==> config.mk <==
export PLATFORM = ihp-sg13g2
export DESIGN_NAME = rtype_issue_unit
export DESIGN_NICKNAME = d
export VERILOG_FILES = /design/src/rtl/rtype_pkg.sv /design/src/rtl/rtype_regfile.sv /design/src/rtl/rtype_issue_unit.sv
export SDC_FILE = /design/constraint.sdc
export NUM_CORES = 2
export LEC_CHECK = 0
export ABC_AREA = 1
export BUFFER_PORTS_ARGS = -buffer_cell sg13g2_buf_2
export CAP_MARGIN = 10
export CORE_ASPECT_RATIO = 0.9
export CORE_UTILIZATION = 55
export DETAILED_ROUTE_END_ITERATION = 6
export GPL_TIMING_DRIVEN = 0
export PLACE_DENSITY = 0.75
export RECOVER_POWER = 50
export SYNTH_ARGS = -nofsm -noshare
export SYNTH_HDL_FRONTEND = slang
export SYNTH_HIERARCHICAL = 1
export SYNTH_SLANG_ARGS = --single-unit
==> constraint.sdc <==
create_clock -name clk -period 1.4 [get_ports clk]
set_input_delay 0.07 -clock clk [delete_from_list [all_inputs] [get_ports clk]]
set_output_delay 0.07 -clock clk [all_outputs]
set_load 0.005 [all_outputs]
==> src/rtl/rtype_pkg.sv <==
// Shared constants for the R-type issue/writeback unit: instruction field
// positions, the R-type opcode and the ALU function codes.
package rtype_pkg;

  localparam int unsigned OPCODE_MSB = 31;
  localparam int unsigned OPCODE_LSB = 26;
  localparam int unsigned RS_MSB     = 25;
  localparam int unsigned RS_LSB     = 21;
  localparam int unsigned RT_MSB     = 20;
  localparam int unsigned RT_LSB     = 16;
  localparam int unsigned RD_MSB     = 15;
  localparam int unsigned RD_LSB     = 11;
  localparam int unsigned SHAMT_MSB  = 10;
  localparam int unsigned SHAMT_LSB  = 6;
  localparam int unsigned FUNCT_MSB  = 5;
  localparam int unsigned FUNCT_LSB  = 0;

  localparam int unsigned REG_AW     = 5;

  localparam logic [5:0] OPC_RTYPE = 6'b000000;

  localparam logic [5:0] FUNCT_ADD = 6'b001001;
  localparam logic [5:0] FUNCT_SUB = 6'b001010;
  localparam logic [5:0] FUNCT_SLL = 6'b100001;
  localparam logic [5:0] FUNCT_OR  = 6'b100101;

  // True when an in-flight destination 'dst' is a real register that an
  // incoming source 'src' depends on. Register 0 never creates a dependency.
  function automatic logic reg_match(input logic [4:0] dst, input logic [4:0] src);
    return (dst != 5'd0) && (dst == src);
  endfunction

endpackage

==> src/rtl/rtype_regfile.sv <==
// 32-entry register file: two combinational operand reads, one combinational
// debug read, one synchronous write. Register 0 always reads zero and is never
// written. A synchronous active-low reset clears every entry.
module rtype_regfile
  import rtype_pkg::*;
#(
  parameter int DATA_W = 32
) (
  input  logic              clk,
  input  logic              rst_n,
  input  logic              i_we,
  input  logic [4:0]        i_waddr,
  input  logic [DATA_W-1:0] i_wdata,
  input  logic [4:0]        i_raddr_a,
  input  logic [4:0]        i_raddr_b,
  input  logic [4:0]        i_raddr_dbg,
  output logic [DATA_W-1:0] o_rdata_a,
  output logic [DATA_W-1:0] o_rdata_b,
  output logic [DATA_W-1:0] o_rdata_dbg
);

  localparam logic [DATA_W-1:0] ZERO_W = {DATA_W{1'b0}};

  logic [DATA_W-1:0] r_mem [32];

  // Storage: clear on reset, otherwise commit the single write port (reg 0 excluded)
  always_ff @(posedge clk) begin
    if (!rst_n) begin
      for (int i = 0; i < 32; i++) begin
        r_mem[i] <= ZERO_W;
      end
    end else if (i_we && (i_waddr != 5'd0)) begin
      r_mem[i_waddr] <= i_wdata;
    end
  end

  // Reads see the pre-edge contents, so a same-cycle write is visible only after the edge
  assign o_rdata_a   = (i_raddr_a   == 5'd0) ? ZERO_W : r_mem[i_raddr_a];
  assign o_rdata_b   = (i_raddr_b   == 5'd0) ? ZERO_W : r_mem[i_raddr_b];
  assign o_rdata_dbg = (i_raddr_dbg == 5'd0) ? ZERO_W : r_mem[i_raddr_dbg];

endmodule

==> src/rtl/rtype_issue_unit.sv <==
// Issue/writeback side of the R-type datapath. Decodes an incoming R-type
// instruction, reads operands, registers them toward the external ALU (EX),
// then captures the ALU result and writes it back (WB).
// Build option: define RTYPE_ISSUE_FORWARD_EN to bypass the EX result into
// dependent operands; without it a dependent instruction stalls one cycle.
module rtype_issue_unit
  import rtype_pkg::*;
#(
  parameter int DATA_W = 32,
  parameter int CNT_W  = 16
) (
  input  logic              clk,
  input  logic              rst_n,
  input  logic              instr_valid,
  output logic              instr_ready,
  input  logic [31:0]       instr,
  output logic [DATA_W-1:0] alu_rs_data,
  output logic [DATA_W-1:0] alu_rt_data,
  output logic [4:0]        alu_shamt,
  output logic [5:0]        alu_funct,
  input  logic [DATA_W-1:0] alu_rd_data,
  output logic              wb_valid,
  output logic [4:0]        wb_rd,
  output logic [DATA_W-1:0] wb_data,
  output logic              illegal,
  output logic [CNT_W-1:0]  retired_cnt,
  input  logic [4:0]        dbg_addr,
  output logic [DATA_W-1:0] dbg_data
);

  localparam logic [DATA_W-1:0] ZERO_W  = {DATA_W{1'b0}};
  localparam logic [CNT_W-1:0]  CNT_ONE = {{(CNT_W-1){1'b0}}, 1'b1};
  localparam logic [CNT_W-1:0]  CNT_ZER = {CNT_W{1'b0}};

  // Instruction fields
  logic [5:0] w_opcode;
  logic [4:0] w_rs;
  logic [4:0] w_rt;
  logic [4:0] w_rd;
  logic [4:0] w_shamt;
  logic [5:0] w_funct;

  assign w_opcode = instr[OPCODE_MSB:OPCODE_LSB];
  assign w_rs     = instr[RS_MSB:RS_LSB];
  assign w_rt     = instr[RT_MSB:RT_LSB];
  assign w_rd     = instr[RD_MSB:RD_LSB];
  assign w_shamt  = instr[SHAMT_MSB:SHAMT_LSB];
  assign w_funct  = instr[FUNCT_MSB:FUNCT_LSB];

  logic w_is_rtype;
  assign w_is_rtype = (w_opcode == OPC_RTYPE);

  // EX stage state
  logic              r_ex_valid;
  logic [4:0]        r_ex_rd;
  logic [DATA_W-1:0] r_rs_data;
  logic [DATA_W-1:0] r_rt_data;
  logic [4:0]        r_shamt;
  logic [5:0]        r_funct;
  logic              r_illegal;

  // WB stage state
  logic              r_wb_valid;
  logic [4:0]        r_wb_rd;
  logic [DATA_W-1:0] r_wb_data;
  logic [CNT_W-1:0]  r_retired;

  // Register file reads
  logic [DATA_W-1:0] w_rs_rf;
  logic [DATA_W-1:0] w_rt_rf;

  rtype_regfile #(
    .DATA_W (DATA_W)
  ) u_regfile (
    .clk         (clk),
    .rst_n       (rst_n),
    .i_we        (r_ex_valid),
    .i_waddr     (r_ex_rd),
    .i_wdata     (alu_rd_data),
    .i_raddr_a   (w_rs),
    .i_raddr_b   (w_rt),
    .i_raddr_dbg (dbg_addr),
    .o_rdata_a   (w_rs_rf),
    .o_rdata_b   (w_rt_rf),
    .o_rdata_dbg (dbg_data)
  );

  // Dependency of the incoming instruction on the one currently in EX
  logic w_rs_hit;
  logic w_rt_hit;
  assign w_rs_hit = r_ex_valid && reg_match(r_ex_rd, w_rs);
  assign w_rt_hit = r_ex_valid && reg_match(r_ex_rd, w_rt);

  logic              w_stall;
  logic [DATA_W-1:0] w_rs_op;
  logic [DATA_W-1:0] w_rt_op;

`ifdef RTYPE_ISSUE_FORWARD_EN
  // Operand select: bypass the EX result (being written this edge) into dependent sources
  always_comb begin
    w_stall = 1'b0;
    w_rs_op = w_rs_rf;
    w_rt_op = w_rt_rf;
    if (w_rs_hit) begin
      w_rs_op = alu_rd_data;
    end else begin
      w_rs_op = w_rs_rf;
    end
    if (w_rt_hit) begin
      w_rt_op = alu_rd_data;
    end else begin
      w_rt_op = w_rt_rf;
    end
  end
`else
  // Operand select: no bypass, hold off a dependent R-type instr until its source is written
  always_comb begin
    w_stall = 1'b0;
    w_rs_op = w_rs_rf;
    w_rt_op = w_rt_rf;
    if (w_is_rtype && (w_rs_hit || w_rt_hit)) begin
      w_stall = 1'b1;
    end else begin
      w_stall = 1'b0;
    end
  end
`endif

  logic w_accept;
  assign instr_ready = rst_n & ~w_stall;
  assign w_accept    = instr_valid & instr_ready;

  // EX stage: latch operands for the ALU on a legal accept, flag illegal opcodes
  always_ff @(posedge clk) begin
    if (!rst_n) begin
      r_ex_valid <= 1'b0;
      r_ex_rd    <= 5'd0;
      r_rs_data  <= ZERO_W;
      r_rt_data  <= ZERO_W;
      r_shamt    <= 5'd0;
      r_funct    <= 6'd0;
      r_illegal  <= 1'b0;
    end else begin
      r_ex_valid <= w_accept & w_is_rtype;
      r_illegal  <= w_accept & ~w_is_rtype;
      if (w_accept && w_is_rtype) begin
        r_ex_rd   <= w_rd;
        r_rs_data <= w_rs_op;
        r_rt_data <= w_rt_op;
        r_shamt   <= w_shamt;
        r_funct   <= w_funct;
      end
    end
  end

  // WB stage: report the ALU result of the EX instruction and count retirements
  always_ff @(posedge clk) begin
    if (!rst_n) begin
      r_wb_valid <= 1'b0;
      r_wb_rd    <= 5'd0;
      r_wb_data  <= ZERO_W;
      r_retired  <= CNT_ZER;
    end else begin
      r_wb_valid <= r_ex_valid;
      if (r_ex_valid) begin
        r_wb_rd   <= r_ex_rd;
        r_wb_data <= alu_rd_data;
        r_retired <= r_retired + CNT_ONE;
      end
    end
  end

  assign alu_rs_data = r_rs_data;
  assign alu_rt_data = r_rt_data;
  assign alu_shamt   = r_shamt;
  assign alu_funct   = r_funct;
  assign wb_valid    = r_wb_valid;
  assign wb_rd       = r_wb_rd;
  assign wb_data     = r_wb_data;
  assign illegal     = r_illegal;
  assign retired_cnt = r_retired;

endmodule

Word-level counts from Yosys, hierarchy flattened

Memory sizes are Yosys's and may differ from the RTL's.
Cells that the tools add are included.

$add $sub $neg: 1
Eq/ne operators: 2
Multiplexer cells: 11
Reduce and logical (&&, ||, !) cells: 14
Bitwise logic cells: 6

Operator list:

| kind                  | count |
|---|---|
| $mux 32               | 4 |
| $reduce_or 32->1      | 1 |
| $add 16x1->16 const B | 1 |
| $logic_not 5->1       | 3 |
| $eq 5x5->1            | 2 |
| $logic_and 1x1->1     | 7 |
| $logic_not 6->1       | 1 |
| $mux 1                | 6 |
| $mux 5                | 1 |
| $reduce_bool 5->1     | 1 |
| $and 1x1->1           | 4 |
| $not 1->1             | 2 |
| $logic_or 1x1->1      | 1 |

RAM bits: 1,024
Logic and storage cells: 46
Bits of input ports: 72
Bits in registers: 136
Output and inout bits: 163
Memories: 1

Memory list:

| name            | depth | width | read ports | clocked after Yosys merged registers in | write ports | line                | source |
|---|---|---|---|---|---|---|---|
| u_regfile.r_mem | 32    | 32    | 3          | 0                                       | 32          | rtype_regfile.sv:24 | `logic [DATA_W-1:0] r_mem [32];` |

Longest topological paths before layout

Depth after elaboration: 10
Gate-level depth with buffers: 15

By module

The synthesis kept the hierarchy.

Modules (own cells, without submodules):

| module           | instances | area an instance (um^2) | cells an instance |
|---|---|---|---|
| rtype_regfile    | 1         | 134,953.4               | 10,409 |
| rtype_issue_unit | 1         | 10,539.8                | 615 |

Worst setup path after synthesis

OpenSTA, ideal clock, no wires.

Path kind: reg-to-reg
Start: register r_ex_valid
End: register r_retired[15], in the netlist retired_cnt[15]
Period minus slack after synthesis: 1.408 ns
Required time: 1.280 ns
Arrival: 1.288 ns
Path slack: -0.008 ns
Path buffers: 1
Setup time: 0.120 ns
Stages on the path, launching flop included: 11
Cells stage by stage: dfrbpq_1 buf_8 nand2_2 nor3_2 nand4_1 nor3_2 nand4_1 nor3_2 nand2_2 nand2b_2 nor2b_2

RTL lines:

| what                     | line                    | source |
|---|---|---|
| start: declaration       | rtype_issue_unit.sv:54  | `logic r_ex_valid;` |
| start signal: assignment | rtype_issue_unit.sv:144 | `r_ex_valid <= w_accept & w_is_rtype;` |
| end signal: assignment   | rtype_issue_unit.sv:168 | `r_retired <= r_retired + CNT_ONE;` |
| end: declaration         | rtype_issue_unit.sv:66  | `logic [CNT_W-1:0] r_retired;` |

Worst setup path after layout

Start: input instr[23]
End: register r_rs_data[4], in the netlist alu_rs_data[4]

RTL lines:

| what                                             | line                    | source |
|---|---|---|
| start: declaration                               | rtype_issue_unit.sv:16  | `input logic [31:0] instr,` |
| $mem_v2 32x32 or $logic_not 5->1 (tied branches) | -                       |  |
| $mux 32 (*)                                      | rtype_regfile.sv:38     | `assign o_rdata_a = (i_raddr_a == 5'd0) ? ZERO_W : r_mem[i_raddr_a];` |
| net w_rs_op[4]                                   | rtype_issue_unit.sv:95  | `logic [DATA_W-1:0] w_rs_op;` |
| end signal: assignment                           | rtype_issue_unit.sv:148 | `r_rs_data <= w_rs_op;` |
| end: declaration                                 | rtype_issue_unit.sv:56  | `logic [DATA_W-1:0] r_rs_data;` |

The timed path passes the listed nets; every way through them passes the cells marked *.
A chain may end at the register's enable or synchronous reset.

==> summary.txt <==
status: complete, but fails checks
violated checks: design-rule violations, max-fanout violations, negative setup slack
RSZ-0062 raised after global routing: yes
utilization after layout: 69.7%
most common cell after layout, fill and taps aside: o21ai_1
CP cell instances: buf_4, buf_16, inv_2, buf_8, buf_8, buf_8, buf_1, nand2_1, nand3_1, nand2_1, nand2_1, nand2_1, nand2_1, nand2_1, nor2b_1, o21ai_1, a21oi_1
initial core utilization: 55.5%
Layout Cells excl Fill: 13.6k
Clk network pwr share: 36.5%
post-route cell area: 183000 um2
Vias: 109k
Routed Antenna Nets: 0
share of cells above drive strength 1: 23.5%
first-pass GRT wire length: 1010000 um
TritonCTS Sinks: 1128
Pwr Density: 488 nW/um2
Placed Area: 162000 um2
WHS Path Cells: 4
initial DRC count: 22.5k
area delta synth->final: 25.4%
Critical Path AT: 2.47 ns
kind of critical path: primary input to flip-flop
FF+latch count, synth: 1128
MaxCap Viol Count: 0
max-fanout violation count: 1
Pins Over Slew Limit: 0
FP Rows: 128
clock slew at reported path FFs: 0.02 ns
FF/Latch Area: 55700 um2
sequential power share: 49.1%
Critical-path top delay cell: buf_1
CTS max path bufs: 4
CP max FO: 8
R2R Path End: u_regfile/r_mem[6][12]$_SDFFCE_PN0P_
number of global-route vias before repair: 92.7k
DR pass1 iterations: 7
CTS tree: built
CTS root buf: buf_16
Switch Pwr: 20.3 mW
sw frac: 22.8%
crit path capture type: flip-flop
count of final hold-check violations: 0
cell count of the worst reg-to-reg path: 11
nets@finish: 13.7k
Worst-Margin Slew: 0.799 ns
grt ovf: 0
r2r setup slk: -0.51 ns
gr usage total: 32.6%
worst hold start: alu_rd_data[22]
Final min period: 2.15 ns
antenna violations before repair: 7
DIE AREA: 302000 um2
WL per Instance: 59.7 um
most frequent cells in the layout: o21ai_1 (2312), nand2_1 (2074), buf_1 (1240), tiehi (1128), a21oi_1 (891)
synthesized area: 145000 um2
internal power: 68.7 mW
CP Launch Type: primary input
Tap Count: 0
Clk Latency, worst-skew pair: 0.54 ns
Multi-input gate area: 67600 um2
# DRC: 1030
vias per cell: 8.01
Setup WS post-layout: -0.752 ns
P_leak: 6340 nW
Hold Crit Endpoint: wb_data[22]$_SDFFE_PN0P_
Max H-tree Level: 5
Die Span Y: 523 um
most used cell, CP: nand2_1
HP Class: primary input to flip-flop
Final setup viols: 1087
slowest stage delay, CP: 0.38 ns
CTS Buf Count: 191
f_max: 0.465 GHz
Slew headroom: 68.2%
placer congestion estimate: 0.943
syn_area_per_cell: 13.2 um2
register area share after synthesis: 38.0%
crit share post-route: 154%
detailed placement HPWL: 658000 um
library cells used by synthesis: 34
Core Region: 262000 um2
Fill cells: 12.8k
combinational share of power: 14.4%
Req. time, crit path: 1.72 ns
final wirelength: 812000 um
hold slack: 0.169 ns
I/O pins: 235
post-synthesis cell count: 11.0k
yosys warns: 4
dpl cells: 13.3k
pin count of the biggest net entering global routing: 17
clock skew: 0.0870 ns
worst vdd ir: 34.8 mV
Buffers on Ports: 229
RR Startpoint: r_ex_rd[2]$_SDFFE_PN0P_
die width: 577 um
## timing repair
action                                  in CTS  in global routing
setup buffers                               74                238
endpoints found under the hold margin       92                  5
hold buffers                                55                  5
endpoints found under the setup margin    1062               1027
resized for setup                         1238                878
pin swaps                                  150                231
## state kept, by name (all words and copies together), names as in the netlist
name,cells
alu_funct,6
alu_rs_data,32
alu_rt_data,32
alu_shamt,5
illegal,1
r_ex_rd,5
r_ex_valid,1
retired_cnt,16
u_regfile/r_mem,992
wb_data,32
wb_rd,5
wb_valid,1
## synthesized netlist by cell type (all sizes together)
cell type,instances,area [um2]
a21oi,1068,9770
a22oi,139,1510
and2,5,45.4
and3,2,25.4
buf,1519,20200
dfrbpq,1128,55300
inv,785,4440
mux2,5,90.7
nand2,2628,20800
nand2b,111,1010
nand3,551,5000
nand3b,2,25.4
nand4,8,87.1
nor2,539,4140
nor2b,179,1640
nor3,30,301
nor4,1,10.9
o21ai,2312,21000
tiehi,2,14.5
xnor2,7,102
xor2,3,43.5
## worst max-delay path by stage
stage / startpoint / to / slack [ns] / cells past startpoint
after global routing: r_ex_rd[2]$_SDFFE_PN0P_ / alu_rt_data[27]$_SDFFE_PN0P_ / -0.52 / 13
after CTS: u_regfile/r_mem[29][0]$_SDFFCE_PN0P_ / dbg_data[0] / -0.41 / 9
after floorplan: r_ex_valid$_SDFF_PN0_ / retired_cnt[15]$_SDFFE_PN0P_ / -0.008 / 10
after detailed placement: instr[21] / alu_rs_data[5]$_SDFFE_PN0P_ / -2.59 / 19
after global placement: r_ex_rd[0]$_SDFFE_PN0P_ / alu_rt_data[28]$_SDFFE_PN0P_ / -1.39 / 9
final: instr[23] / alu_rs_data[4]$_SDFFE_PN0P_ / -0.75 / 17
## worst max-delay path: cells and delay by family
| family | cells | cell delay [ns] |
|---|---|---|
| and+or+nand+nor | 8 | 1.10 |
| buffers and inverters | 7 | 0.91 |
| AOI/OAI and AO/OA | 2 | 0.30 |
## cells by family (layout without fill, tap and decap cells)
kind of cell           count (synthesis)  in the layout  share of synthesized area, %
AO/OA/AOI/OAI                       3519           3519                          22.2
XOR/XNOR                              10             10                        0.0998
buffers and inverters               2304           3748                          17.0
flip-flops                          1128           1128                          38.0
multiplexers                           5              5                        0.0624
other                                  2           1141                       0.00998
AND/OR/NAND/NOR                     4056           4056                          22.7
## power by group through the flow
stage / clock network (mW) / registers (mW) / logic [mW]
finish: 32.5 / 43.7 / 12.8
global placement: 0 / 44.0 / 9.18
floorplan: 0 / 44.0 / 4.92
detailed placement: 0 / 44.0 / 10.2
global route: 33.3 / 43.7 / 11.8
CTS: 32.1 / 43.7 / 11.0
## metal layers
layer   wire length (um)  global-route usage, %  up-vias
Metal1                 -                      -    40500
Metal2            221000                   50.2    45600
Metal5            132000                   13.4        -
Metal3            285000                   47.8    14200
Metal4            174000                   19.6     8655
## final cells by class
class	count	share of cell area, %
Timing Repair Buffer	1471	9.50
Clock inverter	2	0.00597
Antenna cell	13	0.0388
Inverter	785	2.78
Buffer	1284	10.5
Tie cell	1128	4.49
Clock buffer	206	5.12
Sequential cell	1128	30.5
Multi-Input combinational cell	7590	37.0
## stage by stage
step	setup WS [ns]	total power, mW	setup TNS [ns]
2_1_floorplan	-0.00792	49.0	-0.00792
3_3_place_gp	-1.39	53.2	-215.81
3_5_place_dp	-2.59	54.3	-500.76
4_1_cts	-0.407	86.8	-179.94
5_1_grt	-0.524	88.9	-274.56
6_report	-0.752	89.1	-278.40
(Power assumes the default switching activity.)
